### config.mk
export PLATFORM = ihp-sg13g2
export DESIGN_NAME = instr_fetch_unit
export DESIGN_NICKNAME = d
export VERILOG_FILES = /design/src/rtl/instr_fetch_unit.sv
export SDC_FILE = /design/constraint.sdc
export NUM_CORES = 1
export LEC_CHECK = 0
export BUFFER_PORTS_ARGS = -buffer_cell sg13g2_buf_2
export CAP_MARGIN = 20
export CELL_PAD_IN_SITES_DETAIL_PLACEMENT = 1
export CELL_PAD_IN_SITES_GLOBAL_PLACEMENT = 1
export CORE_MARGIN = 18
export CORE_UTILIZATION = 54
export DETAILED_ROUTE_END_ITERATION = 10
export PLACE_DENSITY_LB_ADDON = 0.08
export SETUP_SLACK_MARGIN = 0.2
export SLEW_MARGIN = 30
export SYNTH_ARGS = -nofsm -noshare
export SYNTH_HDL_FRONTEND = slang
export SYNTH_SLANG_ARGS = --single-unit
### constraint.sdc
create_clock -name clk -period 3.75 [get_ports clk]
set_clock_uncertainty 0.2 [all_clocks]
set_input_delay 0.75 -clock clk [delete_from_list [all_inputs] [get_ports clk]]
set_output_delay 0.75 -clock clk [all_outputs]
set_load 0.02 [all_outputs]
### src/rtl/instr_fetch_unit.sv
// Instruction fetch front end: sequential word fetches over an enable/valid port,
// a small prefetch FIFO toward decode, and redirect handling with in-flight discard.
//
// state | meaning
// IDLE  | no fetch outstanding; issue the next one when the FIFO has room
// REQ   | fetch outstanding; the returned word is buffered
// DRAIN | fetch outstanding but superseded by a redirect; the returned word is dropped
module instr_fetch_unit #(
  parameter int                ADDR_W     = 25,
  parameter logic [ADDR_W-1:0] RESET_PC   = '0,
  parameter int                FIFO_DEPTH = 4
) (
  input  logic              clk,
  input  logic              rst,
  output logic              mem_enable,
  output logic [ADDR_W-1:0] mem_addr,
  input  logic              mem_valid,
  input  logic [31:0]       mem_result,
  input  logic              redirect,
  input  logic [ADDR_W-1:0] redirect_pc,
  output logic              out_valid,
  input  logic              out_ready,
  output logic [31:0]       out_instr,
  output logic [ADDR_W-1:0] out_pc
);

  localparam int PTR_W = (FIFO_DEPTH > 1) ? $clog2(FIFO_DEPTH) : 1;
  localparam int CNT_W = PTR_W + 1;
  localparam logic [CNT_W-1:0] DEPTH_C = CNT_W'(FIFO_DEPTH);

  typedef enum logic [1:0] {IDLE, REQ, DRAIN} state_t;

  state_t            state;
  logic [ADDR_W-1:0] fetch_pc;
  logic [ADDR_W-1:0] redir_pc;
  logic [31:0]       instr_q [FIFO_DEPTH];
  logic [ADDR_W-1:0] pc_q    [FIFO_DEPTH];
  logic [PTR_W-1:0]  wr_ptr;
  logic [PTR_W-1:0]  rd_ptr;
  logic [CNT_W-1:0]  count;
  logic              push;
  logic              pop;

  assign redir_pc  = redirect_pc & ~ADDR_W'(3);
  assign out_valid = (count != '0);
  assign out_instr = instr_q[rd_ptr];
  assign out_pc    = pc_q[rd_ptr];
  // Redirect wins over both FIFO operations in the same cycle.
  assign push = (state == REQ) && mem_valid && !redirect;
  assign pop  = out_valid && out_ready && !redirect;

  always_ff @(posedge clk) begin
    if (rst) begin
      state      <= IDLE;
      fetch_pc   <= RESET_PC;
      mem_enable <= 1'b0;
      mem_addr   <= RESET_PC;
    end else begin
      case (state)
        IDLE: begin
          if (redirect) begin
            fetch_pc <= redir_pc;
          end else if (count < DEPTH_C) begin
            state      <= REQ;
            mem_enable <= 1'b1;
            mem_addr   <= fetch_pc;
          end
        end
        REQ: begin
          if (mem_valid) begin
            state      <= IDLE;
            mem_enable <= 1'b0;
            fetch_pc   <= redirect ? redir_pc : fetch_pc + ADDR_W'(4);
          end else if (redirect) begin
            // Controller cannot abort: keep the request up and swallow its data.
            state    <= DRAIN;
            fetch_pc <= redir_pc;
          end
        end
        DRAIN: begin
          if (redirect) fetch_pc <= redir_pc;
          if (mem_valid) begin
            state      <= IDLE;
            mem_enable <= 1'b0;
          end
        end
        default: state <= IDLE;
      endcase
    end
  end

  always_ff @(posedge clk) begin
    if (rst || redirect) begin
      wr_ptr <= '0;
      rd_ptr <= '0;
      count  <= '0;
    end else begin
      if (push) wr_ptr <= wr_ptr + PTR_W'(1);
      if (pop)  rd_ptr <= rd_ptr + PTR_W'(1);
      case ({push, pop})
        2'b10:   count <= count + CNT_W'(1);
        2'b01:   count <= count - CNT_W'(1);
        default: count <= count;
      endcase
    end
  end

  always_ff @(posedge clk) begin
    if (push) begin
      instr_q[wr_ptr] <= mem_result;
      pc_q[wr_ptr]    <= mem_addr;
    end
  end

endmodule

# Yosys cells after proc, flatten, opt, wreduce, memory -nomap -nowiden
# Memory sizes are Yosys's and may differ from the RTL's. A register that Yosys moved wholly into a read port is not among the register bits.
# Index checks and enable logic that the tools add are counted.
# W data, S select, Z words.
[totals]
input_bits = 62
elab_cells = 62
out_inout_bits = 84
mem_bits_rw = 228
register_bits = 60
mem_count = 2
[memory_table]
columns = ["name", "words", "width", "rd", "rd_clocked_by_memory_dff", "write_ports", "line_no", "text"]
rows = [
  ["instr_q", 4, 32, 1, 1, 1, "36", "logic [31:0] instr_q [FIFO_DEPTH];"],
  ["pc_q", 4, 25, 1, 1, 1, "37", "logic [ADDR_W-1:0] pc_q [FIFO_DEPTH];"],
]
[op_classes]
mux = 21
magnitude_cmp = 1
reduce_logical = 16
addsub = 5
eq_ne = 9
bitwise = 1
[op_table]
columns = ["cell", "count"]
rows = [
  ["$mux W25", 3],
  ["$pmux W25 S2", 1],
  ["$add A25 B3 Y25 const B", 1],
  ["$mux W2", 9],
  ["$reduce_and A4 Y1", 2],
  ["$ne A2 B2 Y1 const B", 3],
  ["$pmux W2 S3", 1],
  ["$pmux W3 S2", 1],
  ["$reduce_bool A2 Y1", 3],
  ["$mux W1", 5],
  ["$add A2 B1 Y2 const B", 2],
  ["$eq A2 B1 Y1 const B", 2],
  ["$eq A2 B2 Y1 const B", 2],
  ["$logic_and A1 B1 Y1", 4],
  ["$reduce_or A2 Y1", 2],
  ["$add A3 B1 Y3 const B", 1],
  ["$lt A3 B3 Y1 const B", 1],
  ["$ne A3 B3 Y1 const B", 1],
  ["$reduce_and A3 Y1", 1],
  ["$reduce_bool A3 Y1", 1],
  ["$sub A3 B1 Y3 const B", 1],
  ["$logic_not A2 Y1", 1],
  ["$ne A2 B1 Y1 const B", 1],
  ["$pmux W1 S2", 1],
  ["3 further kinds", 3],
]

# Depth between registers and ports, before layout
# Gate-level depths: netlist of the first run.
[depth]
depth_word = 5
depth_mapped = 8
mapped_depth_nobuf = 4

# Least setup slack after synthesis of the first run
# No wires, ideal clock.
[synth_timing]
kind = "reg-to-output"
from = "reg with a tool-made name"
to = "out out_instr[10]"
arrival_time_ns = 0.995
stages_incl_launch_ff = 5
t_required_ns = 2.800
path_slack_ns = 1.805
n_path_buf = 3
path_cell_list = "dfrbpq_1 buf_1 buf_2 buf_2 mux4_1"
[synth_rtl]
columns = ["item", "line_no", "text"]
rows = [
  ["to (decl)", "23", "output logic [31:0] out_instr,"],
]

==> summary.md, run 1 <==
| Metric | Value |
|---|---|
| Number of unique standard cell types used by synthesis | `31` |
| # Taps | `0` |
| Antenna diode instance count | `0` |
| Gr ovfl total | `0` |
| Final Hold Fails | `0` |
| Fraction of final layout cells sized beyond drive strength 1 | `13.9%` |
| Max Root-Sink Buffers | `3` |
| Slew HR | `79.8%` |
| Reg2reg setup slack | `1.43 ns` |
| Net count of the finished layout | `1536` |
| Max H-tree Level | `3` |
| Post-synthesis instance area | `24500 µm²` |
| Worst IR drop on VDD | `0.00452 V` |
| Number of instances in the synthesized netlist | `987` |
| Detailed Route Iter0 Violations | `399` |
| Core area | `45000 µm²` |
| Transition time of the tightest slew-check pin | `0.505 ns` |
| Final critical-path share of the clock period | `72.3%` |
| Unrepaired setup endpoints after global routing | `false` |
| Time the worst path needs with I/O delays and setup | `2.71 ns` |
| RePlAce Congestion | `0.485` |
| Cell Count Post-Placement | `1426` |
| Post-detailed-route count of antenna-violating nets | `0` |
| CTS tree | `done` |
| Buffers on Ports | `143` |
| Area added between synthesis and finish | `21.4%` |
| First-pass iteration count of the detailed router | `4` |
| Clock-pin slew of the registers on the worst-case setup and hold paths | `0.02 ns` |
| Antenna violations before repair | `0` |
| Synth Warn # | `1` |
| Power per unit of standard cell area | `256 nW/µm²` |
| Die extent in y | `249 µm` |
| Average wire length per cell after detail routing | `30.7 µm` |
| Placed cell areas | `27700 µm²` |
| Clock sink count | `290` |
| Post-detailed-route via-to-cell ratio | `5.86` |
| Startpoint types | `flop` |
| Max-cap viol count | `0` |
| Data arrival time of the critical path | `1.76 ns` |
| Post-cts hold buffer count | `0` |
| Initial cell density of the core | `54.4%` |
| Critical path endpoint category | `output port` |
| Overall via count from detail_route | `8643` |
| First-pass GRT wire length | `70.6 mm` |
| Clock latency reported for the late side of the worst-skew pair | `0.31 ns` |
| Area of all placed cells without fillers | `29700 µm²` |
| Number of max-fanout violations in the final report | `0` |
| Post-CTS Repair Setup Buffers | `0` |
| Post-DP HPWL | `33.4 mm` |
| Outcome | `complete, no violations` |
| Classification of the worst-slack hold path | `flop to flop` |
| Width of the chip | `249 µm` |
| Crit Path Category | `flop to output port` |
| TNS Setup | `0 ns` |
| Number of rows created at floorplan | `56` |
| Number of global-route vias before repair | `9749` |
| Combined global-route utilization of all metal layers | `9.66%` |
| Number of synthesized register bits | `290` |
| Resized cells post-CTS | `0` |
| Io pins | `146` |
| Required time of the worst setup path | `2.80 ns` |
| CTS Buf Count | `46` |
| Clock tree root driver cell | `sg13g2_buf_8` |
| Final setup violation count | `0` |
| Post-route non-filler standard cell count | `1476` |
| Fill cells | `2465` |
| Mean cell area of the mapped netlist | `24.8 µm²` |
| Maximum clock frequency | `369 MHz` |
| Sequential area share after synthesis | `58.0%` |
| Number of design rule violations left after detail routing | `0` |
| Final count of pins violating max slew | `0` |
| Largest net degree at the start of global routing | `9` |
| Leakage power | `1.02 µW` |
| Die Footprint | `62000 µm²` |
| Largest fanout on the critical path | `8` |
| Routed wire length | `45.3 mm` |
==> power by group <==
part	switching, µW	internal, µW	total [µW]
combinational	246	245	491
clock	903	1760	2660
sequential	68.9	4390	4460
total	1220	6390	7610
==> routing by layer <==
layer / GRT usage [%] / routed length (µm) / vias up
Metal1: - / - / 4578
Metal2: 24.5 / 25100 / 3968
Metal3: 15.1 / 19600 / 97
Metal4: 0 / 577 / 0
Metal5: 0 / 0 / -
==> cells by family (layout without fill, tap and decap cells) <==
family,after synthesis,count (layout),synth area share (%)
AO/OA/AOI/OAI,86,86,3.44
buffers and inverters,104,304,4.18
flip-flops,290,290,58.0
AND/OR/NAND/NOR,212,212,8.08
other,1,290,0.0296
multiplexers,286,286,25.8
XOR/XNOR,8,8,0.474
==> final cells by class <==
cell class	count	area, µm²	area share [%]
Multi-Input combinational cell	592	9260	31.1
Tie cell	290	2100	7.08
Timing Repair Buffer	239	2010	6.77
Sequential cell	290	14200	47.8
Inverter	15	81.6	0.275
Clock buffer	50	2070	6.97
==> cells in the mapped netlist <==
cell type	n	area [µm²]
sg13g2_nor4_1	14	152
sg13g2_and2_1	14	127
sg13g2_or3_1	4	50.8
sg13g2_and3_1	7	88.9
sg13g2_dfrbpq_1	290	14200
sg13g2_tiehi	1	7.26
sg13g2_and4_1	6	87.1
sg13g2_nand3_1	20	181
sg13g2_a21oi_1	46	417
sg13g2_buf_8	12	283
sg13g2_nand3b_1	2	25.4
sg13g2_xor2_1	2	29.0
sg13g2_or4_1	3	43.5
sg13g2_buf_1	43	312
sg13g2_mux4_1	57	2170
sg13g2_nand2_1	68	494
sg13g2_buf_2	27	245
sg13g2_buf_4	7	102
sg13g2_a221oi_1	8	116
sg13g2_a21o_1	5	63.5
sg13g2_nor2_1	20	145
sg13g2_nor2b_1	2	18.1
sg13g2_inv_1	15	81.6
sg13g2_nor4_2	5	109
sg13g2_nand4_1	17	185
sg13g2_xnor2_1	6	87.1
sg13g2_or2_1	6	54.4
sg13g2_o21ai_1	27	245
sg13g2_nor3_1	19	172
sg13g2_nand2b_1	5	45.4
sg13g2_mux2_1	229	4150
==> state kept, by name, indices dropped and copies added (netlist names), named ones only <==
register,cells
rd_ptr,2
state,2
pc_q,100
mem_enable,1
instr_q,128
count,3
mem_addr,25
fetch_pc,25
wr_ptr,2
==> critical path, stage by stage (launching register included) <==
cell             delay [ns]
sg13g2_dfrbpq_1        0.34
sg13g2_buf_4           0.24
sg13g2_buf_1           0.39
sg13g2_mux4_1          0.36
sg13g2_buf_2           0.12
==> cell usage in the layout, fill, tap and decap left out, types with 27 or more instances in the layout <==
cell type,n
sg13g2_tiehi,290
sg13g2_mux2_1,229
sg13g2_mux4_1,57
sg13g2_nand2_1,68
sg13g2_o21ai_1,27
sg13g2_buf_16,41
sg13g2_a21oi_1,46
sg13g2_dfrbpq_1,290
sg13g2_buf_1,89
sg13g2_buf_2,149
==> metrics by stage <==
step	setup slack (ns)	power (µW)	hold slack, ns	utilization (%)
after floorplan	1.80	4790	0.0545	-
after global placement	0.867	4970	0.0645	61.5
after detailed placement	0.816	4980	0.0773	61.5
after CTS	0.990	7650	0.0863	66.1
after global routing	0.906	7820	0.0929	66.1
final	1.04	7610	0.0788	66.1
==> final timing paths <==
| path | start | endpoint | cells after the start |
|---|---|---|---|
| min reg2reg | fetch_pc[1] | fetch_pc[1] | 1 |
| max | flop | out_instr[9] | 4 |
| max reg2reg | state[0] | pc_q[1][15] | 6 |
| min | fetch_pc[1] | fetch_pc[1] | 1 |
Power figures use the tool's default switching activity.
==> run 2: changes to the inputs <==
--- a/config.mk
+++ b/config.mk
@@ -10,7 +10,7 @@
 export CELL_PAD_IN_SITES_DETAIL_PLACEMENT = 1
 export CELL_PAD_IN_SITES_GLOBAL_PLACEMENT = 1
 export CORE_MARGIN = 18
-export CORE_UTILIZATION = 54
+export CORE_UTILIZATION = 45
 export DETAILED_ROUTE_END_ITERATION = 10
 export PLACE_DENSITY_LB_ADDON = 0.08
 export SETUP_SLACK_MARGIN = 0.2
==> constraint.sdc (replaced) <==
create_clock -name clk -period 2.4 [get_ports clk]
set_clock_uncertainty 0.2 [all_clocks]
set_input_delay 0.48 -clock clk [delete_from_list [all_inputs] [get_ports clk]]
set_output_delay 0.48 -clock clk [all_outputs]
set_load 0.02 [all_outputs]
==> summary.md, run 2 (same netlist as run 1, synthesis figures left out) <==
| Metric | Value |
|---|---|
| Outcome | `complete, no violations` |
| Data arrival time of the critical path | `1.40 ns (-0.36 ns)` |
| Overall via count from detail_route | `8534 (-1.3%)` |
| Highest-count cells in the layout ignoring fill and taps | `290 x sg13g2_dfrbpq_1, 290 x sg13g2_tiehi, 229 x sg13g2_mux2_1` |
| TNS Setup | `0 ns (unchanged)` |
| Antenna violations before repair | `0 (unchanged)` |
| Critical Path Slowest Stage Cell | `sg13g2_mux4_1` |
| Width of the chip | `269 µm (+8.2%)` |
| Power per unit of standard cell area | `399 nW/µm² (+56%)` |
| CTS tree | `done` |
| Cells along the critical path | `buf_8 > buf_2 > mux4_1 > buf_2` |
| Final count of pins violating max slew | `0 (unchanged)` |
| Die Footprint | `72500 µm² (+17%)` |
| Post-DP HPWL | `34.3 mm (+2.5%)` |
| Combined global-route utilization of all metal layers | `8.17% (-1.5 points)` |
| Antenna diode instance count | `0 (unchanged)` |
| Number of rows created at floorplan | `61 (+8.9%)` |
| Time the worst path needs with I/O delays and setup | `2.08 ns` |
| Top flop regs | `instr_q x128, pc_q x100` |
| Area added between synthesis and finish | `22.0%` |
| Largest fanout on the critical path | `8 (unchanged)` |
| Critical path endpoint category | `output port` |
| Leakage power | `1.55 µW (+53%)` |
| Post-cts hold buffer count | `0 (unchanged)` |
| Metal3 wire length | `20.6 mm (+4.8%)` |
| Hold path cells | `1 (unchanged)` |
| Die extent in y | `269 µm (+8.2%)` |
| Slew HR | `87.9% (+8.0 points)` |
| Detailed Route Iter0 Violations | `314 (-21%)` |
| Buffers on Ports | `143 (unchanged)` |
| Post-detailed-route via-to-cell ratio | `5.75 (-1.8%)` |
| Metal3 capacity usage during global routing | `13.5% (-1.7 points)` |
| First-pass iteration count of the detailed router | `4 (unchanged)` |
| RePlAce Congestion | `0.491 (+1.3%)` |
| Startpoint types | `flop` |
| Core area | `53700 µm² (+19%)` |
| Worst IR drop on VDD | `0.00414 V (-8.5%)` |
| Crit Path Category | `flop to output port` |
| Transition time of the tightest slew-check pin | `0.304 ns (-0.201 ns)` |
| Gr ovfl total | `0 (unchanged)` |
| Max Root-Sink Buffers | `3 (unchanged)` |
| Crit path largest cell delay | `0.31 ns (-0.08 ns)` |
| Classification of the worst-slack hold path | `flop to flop` |
| Clock tree root driver cell | `sg13g2_buf_8` |
| Hold_ws | `0.0714 ns (-0.00738 ns)` |
| Max H-tree Level | `3 (unchanged)` |
| CTS Buf Count | `46 (unchanged)` |
| Number of design rule violations left after detail routing | `0 (unchanged)` |
| Routed wire length | `45.4 mm (+0.19%)` |
| Wl on Metal2 | `24.7 mm (-1.6%)` |
| Post-route non-filler standard cell count | `1484 (+0.54%)` |
| Required time of the worst setup path | `1.72 ns (-1.08 ns)` |
| First-pass GRT wire length | `70.5 mm (-0.14%)` |
| # Taps | `0 (unchanged)` |
| Max-cap viol count | `0 (unchanged)` |
| Net count of the finished layout | `1544 (+0.52%)` |
| Maximum clock frequency | `481 MHz` |
| Average wire length per cell after detail routing | `30.6 µm (-0.35%)` |
| Number of flip-flops under the largest register name | `128 (unchanged)` |
| Final Hold Fails | `0 (unchanged)` |
| Number of cells on the worst reg-to-reg path | `6 (unchanged)` |
| Metal2 track demand over resource | `19.9% (-4.6 points)` |
| Post-detailed-route count of antenna-violating nets | `0 (unchanged)` |
| Clock sink count | `290 (unchanged)` |
| GR Util Metal4 | `0% (unchanged)` |
| Final critical-path share of the clock period | `86.7%` |
| Number of max-fanout violations in the final report | `0 (unchanged)` |
| Total length of routed Metal4 wires | `128 µm (-78%)` |
| Post-CTS Repair Setup Buffers | `0 (unchanged)` |
| Cell Count Post-Placement | `1434 (+0.56%)` |
| Final setup violation count | `0 (unchanged)` |
| Largest net degree at the start of global routing | `9 (unchanged)` |
| Clock latency reported for the late side of the worst-skew pair | `0.31 ns (about the same)` |
| CP dominant cell by count | `sg13g2_buf_2` |
| Initial cell density of the core | `45.6% (-8.8 points)` |
| Io pins | `146 (unchanged)` |
| Clock-pin slew of the registers on the worst-case setup and hold paths | `0.03 ns (about the same)` |
| Fraction of final layout cells sized beyond drive strength 1 | `15.8% (+1.9 points)` |
| Register with the most flip-flops | `instr_q` |
| Unrepaired setup endpoints after global routing | `false` |
| Number of global-route vias before repair | `9883 (+1.4%)` |
| Busiest grt layer | `Metal2` |
==> run 2: changes by cell type in the layout (fill, tap and decap cells not counted) <==
cell / before / now
sg13g2_buf_2: 149 / 176
sg13g2_buf_8: 9 / 11
sg13g2_buf_1: 89 / 68
==> run 2: power breakdown <==
group | total, µW | internal (µW) | switching (µW)
sequential | 6960 | 6860 | 107
combinational | 766 | 386 | 381
clock | 4180 | 2750 | 1430
total | 11900 | 9990 | 1920
==> run 2: through the flow <==
step | cell area [µm²] | total power, µW | setup slack, ns | util (%)
5_1_grt | 29900 | 12200 | 0.205 | 55.7
6_report | 29900 | 11900 | 0.319 | 55.7
3_3_place_gp | 27800 | 7770 | 0.350 | 51.8
4_1_cts | 29900 | 12000 | 0.263 | 55.7
3_5_place_dp | 27800 | 7790 | 0.301 | 51.8
2_1_floorplan | 26600 | 7490 | 0.725 | -
==> run 2: layout make-up <==
type	instances	area (µm²)
fillers	3161	23800
multi-input cells	592	9260
tie cells	290	2100
flip-flops and latches	290	14200
clock buffers	50	2070
repair buffers	247	2150
inverters	15	81.6
==> run 2: worst paths after layout <==
| kind | from | to | slack, ns |
|---|---|---|---|
| hold reg to reg | fetch_pc[1] | fetch_pc[1] | 0.07 |
| setup reg to reg | state[1] | pc_q[3][2] | 0.71 |
| hold / removal | fetch_pc[1] | fetch_pc[1] | 0.07 |
| setup / recovery | flop | out_instr[22] | 0.32 |
==> run 2: per-layer routing <==
layer	up-vias	part of all wire, %
Metal3	30	45
Metal5	-	0
Metal4	0	0.28
Metal1	4593	-
Metal2	3911	54
==> run 2: worst max-delay path, delay by kind of cell (launching register included) <==
kind | cells | cell delay [ns]
mux | 1 | 0.31
flops | 1 | 0.30
buf+inv | 3 | 0.49
==> run 2: repair_timing <==
item                       in CTS  in global routing
hold endpoints to repair        0                  0
setup endpoints to repair      10                  0
resized for setup               2                  0
==> run 3: changes to the inputs <==
--- a/config.mk
+++ b/config.mk
@@ -7,14 +7,12 @@
 export LEC_CHECK = 0
 export BUFFER_PORTS_ARGS = -buffer_cell sg13g2_buf_2
 export CAP_MARGIN = 20
-export CELL_PAD_IN_SITES_DETAIL_PLACEMENT = 1
-export CELL_PAD_IN_SITES_GLOBAL_PLACEMENT = 1
 export CORE_MARGIN = 18
-export CORE_UTILIZATION = 45
+export CORE_UTILIZATION = 53
 export DETAILED_ROUTE_END_ITERATION = 10
 export PLACE_DENSITY_LB_ADDON = 0.08
 export SETUP_SLACK_MARGIN = 0.2
-export SLEW_MARGIN = 30
+export SKIP_CTS_REPAIR_TIMING = 1
 export SYNTH_ARGS = -nofsm -noshare
 export SYNTH_HDL_FRONTEND = slang
 export SYNTH_SLANG_ARGS = --single-unit
==> summary.md, run 3 (same netlist as run 1, synthesis figures left out) <==
| Metric | Value |
|---|---|
| Outcome | `complete, no violations` |
| Transition time of the tightest slew-check pin | `0.368 ns (+0.0631 ns)` |
| Largest fanout on the critical path | `8 (unchanged)` |
| Number of rows created at floorplan | `56 (-8.2%)` |
| Gr ovfl total | `0 (unchanged)` |
| Clock tree root driver cell | `sg13g2_buf_8` |
| Antenna diode instance count | `0 (unchanged)` |
| Required time of the worst setup path | `1.72 ns (about the same)` |
| Final setup violation count | `0 (unchanged)` |
| Final critical-path share of the clock period | `83.6% (-3.1 points)` |
| Startpoint types | `flop` |
| Die Footprint | `63000 µm² (-13%)` |
| Maximum clock frequency | `498 MHz (+3.7%)` |
| Initial cell density of the core | `53.9% (+8.3 points)` |
| Number of max-fanout violations in the final report | `0 (unchanged)` |
| Post-detailed-route via-to-cell ratio | `5.67 (-1.3%)` |
| Fraction of final layout cells sized beyond drive strength 1 | `15.0% (-0.74 points)` |
| RePlAce Congestion | `0.494 (+0.57%)` |
| Max-cap viol count | `0 (unchanged)` |
| Core area | `45400 µm² (-15%)` |
| Crit Path Category | `flop to output port` |
| TNS Setup | `0 ns (unchanged)` |
| Worst IR drop on VDD | `0.0119 V (+190%)` |
| Post-detailed-route count of antenna-violating nets | `0 (unchanged)` |
| Final Hold Fails | `0 (unchanged)` |
| Number of global-route vias before repair | `9355 (-5.3%)` |
| Fill cells | `2073 (-34%)` |
| CTS tree | `done` |
| Clock latency reported for the late side of the worst-skew pair | `0.30 ns (about the same)` |
| Most common cell after layout, fill and taps aside | `sg13g2_tiehi` |
| Max H-tree Level | `3 (unchanged)` |
| Classification of the worst-slack hold path | `flop to flop` |
| Critical path endpoint category | `output port` |
| Top flop regs | `instr_q x128, pc_q x100` |
| First-pass GRT wire length | `64.4 mm (-8.6%)` |
| Data arrival time of the critical path | `1.33 ns (-0.07 ns)` |
| Leakage power | `1.17 µW (-25%)` |
| Buffers on Ports | `143 (unchanged)` |
| Final Power | `11900 µW (-0.44%)` |
| Overall via count from detail_route | `8421 (-1.3%)` |
| Power per unit of standard cell area | `397 nW/µm² (-0.47%)` |
| Time the worst path needs with I/O delays and setup | `2.01 ns (-0.0740 ns)` |
| # Taps | `0 (unchanged)` |
| Average wire length per cell after detail routing | `27.8 µm (-9.3%)` |
| Net count of the finished layout | `1544 (unchanged)` |
| Io pins | `146 (unchanged)` |
| Number of flip-flops under the largest register name | `128 (unchanged)` |
| Highest-count cells in the layout ignoring fill and taps | `290 x sg13g2_tiehi, 289 x sg13g2_dfrbpq_1, 229 x sg13g2_mux2_1` |
| Combined global-route utilization of all metal layers | `8.66% (+0.48 points)` |
| CTS Buf Count | `46 (unchanged)` |
| Area added between synthesis and finish | `22.0% (about the same)` |
| Register with the most flip-flops | `instr_q` |
| Number of design rule violations left after detail routing | `0 (unchanged)` |
| Routed wire length | `41.2 mm (-9.3%)` |
| Detailed Route Iter0 Violations | `362 (+15%)` |
| Post-DP HPWL | `31.4 mm (-8.5%)` |
| Width of the chip | `251 µm (-6.8%)` |
| Slew HR | `85.3% (-2.5 points)` |
| Antenna violations before repair | `0 (unchanged)` |
| Clock sink count | `290 (unchanged)` |
| Clock-pin slew of the registers on the worst-case setup and hold paths | `0.03 ns (about the same)` |
| Die extent in y | `251 µm (-6.8%)` |
| Max Root-Sink Buffers | `3 (unchanged)` |
| First-pass iteration count of the detailed router | `4 (unchanged)` |
| Largest net degree at the start of global routing | `9 (unchanged)` |
| Unrepaired setup endpoints after global routing | `false` |
| Final count of pins violating max slew | `0 (unchanged)` |
## run 3: changes by cell type in the layout (fill, tap and decap cells not counted)
cell and delta:
sg13g2_buf_2 -16, sg13g2_dfrbpq_1 -1, sg13g2_buf_4 +3, sg13g2_buf_8 +1
sg13g2_buf_1 +12, sg13g2_dfrbpq_2 +1
## run 3: path summary, 6_finish.rpt
kind / from / endpoint / slack (ns) / cells after the start
min reg2reg: fetch_pc[0] / fetch_pc[0] / 0.07 / 1
min: fetch_pc[0] / fetch_pc[0] / 0.07 / 1
max: flop / out_instr[20] / 0.39 / 4
max reg2reg: state[0] / fetch_pc[20] / 0.50 / 6
## run 3: power breakdown
group / total [µW] / switching (µW) / internal (µW)
registers: 6960 / 105 / 6860
logic: 755 / 370 / 385
clock network: 4140 / 1390 / 2750
total: 11900 / 1870 / 9990
## run 3: area by class of cell
type | instances | area, µm² | area share (%)
Clock buffer | 50 | 2070 | 6.93
Tie cell | 290 | 2100 | 7.04
Multi-Input combinational cell | 592 | 9260 | 31.0
Timing Repair Buffer | 247 | 2160 | 7.23
Inverter | 15 | 81.6 | 0.273
Sequential cell | 290 | 14200 | 47.5
## run 3: layer usage
metal	global-route usage (%)	wire length [µm]
Metal5	0	0
Metal4	0	347
Metal3	14.3	18500
Metal2	20.9	22300
## run 3: critical path, stage by stage (launching register included)
cell and delay (ns):
sg13g2_dfrbpq_1 0.30, sg13g2_buf_1 0.16, sg13g2_buf_1 0.25, sg13g2_mux4_1 0.21
sg13g2_buf_2 0.11
## run 3: per-stage QoR
step / cells / worst slack, ns / instance area [µm²] / util [%] / hold WS (ns)
2_1_floorplan: 1276 / 0.725 / 26600 / - / 0.0545
3_3_place_gp: 1434 / 0.213 / 27800 / 61.2 / 0.0638
3_5_place_dp: 1434 / 0.176 / 27800 / 61.2 / 0.0652
4_1_cts: 1484 / 0.257 / 29900 / 65.8 / 0.0740
5_1_grt: 1484 / 0.214 / 29900 / 65.8 / 0.0898
6_report: 1484 / 0.393 / 29900 / 65.8 / 0.0707
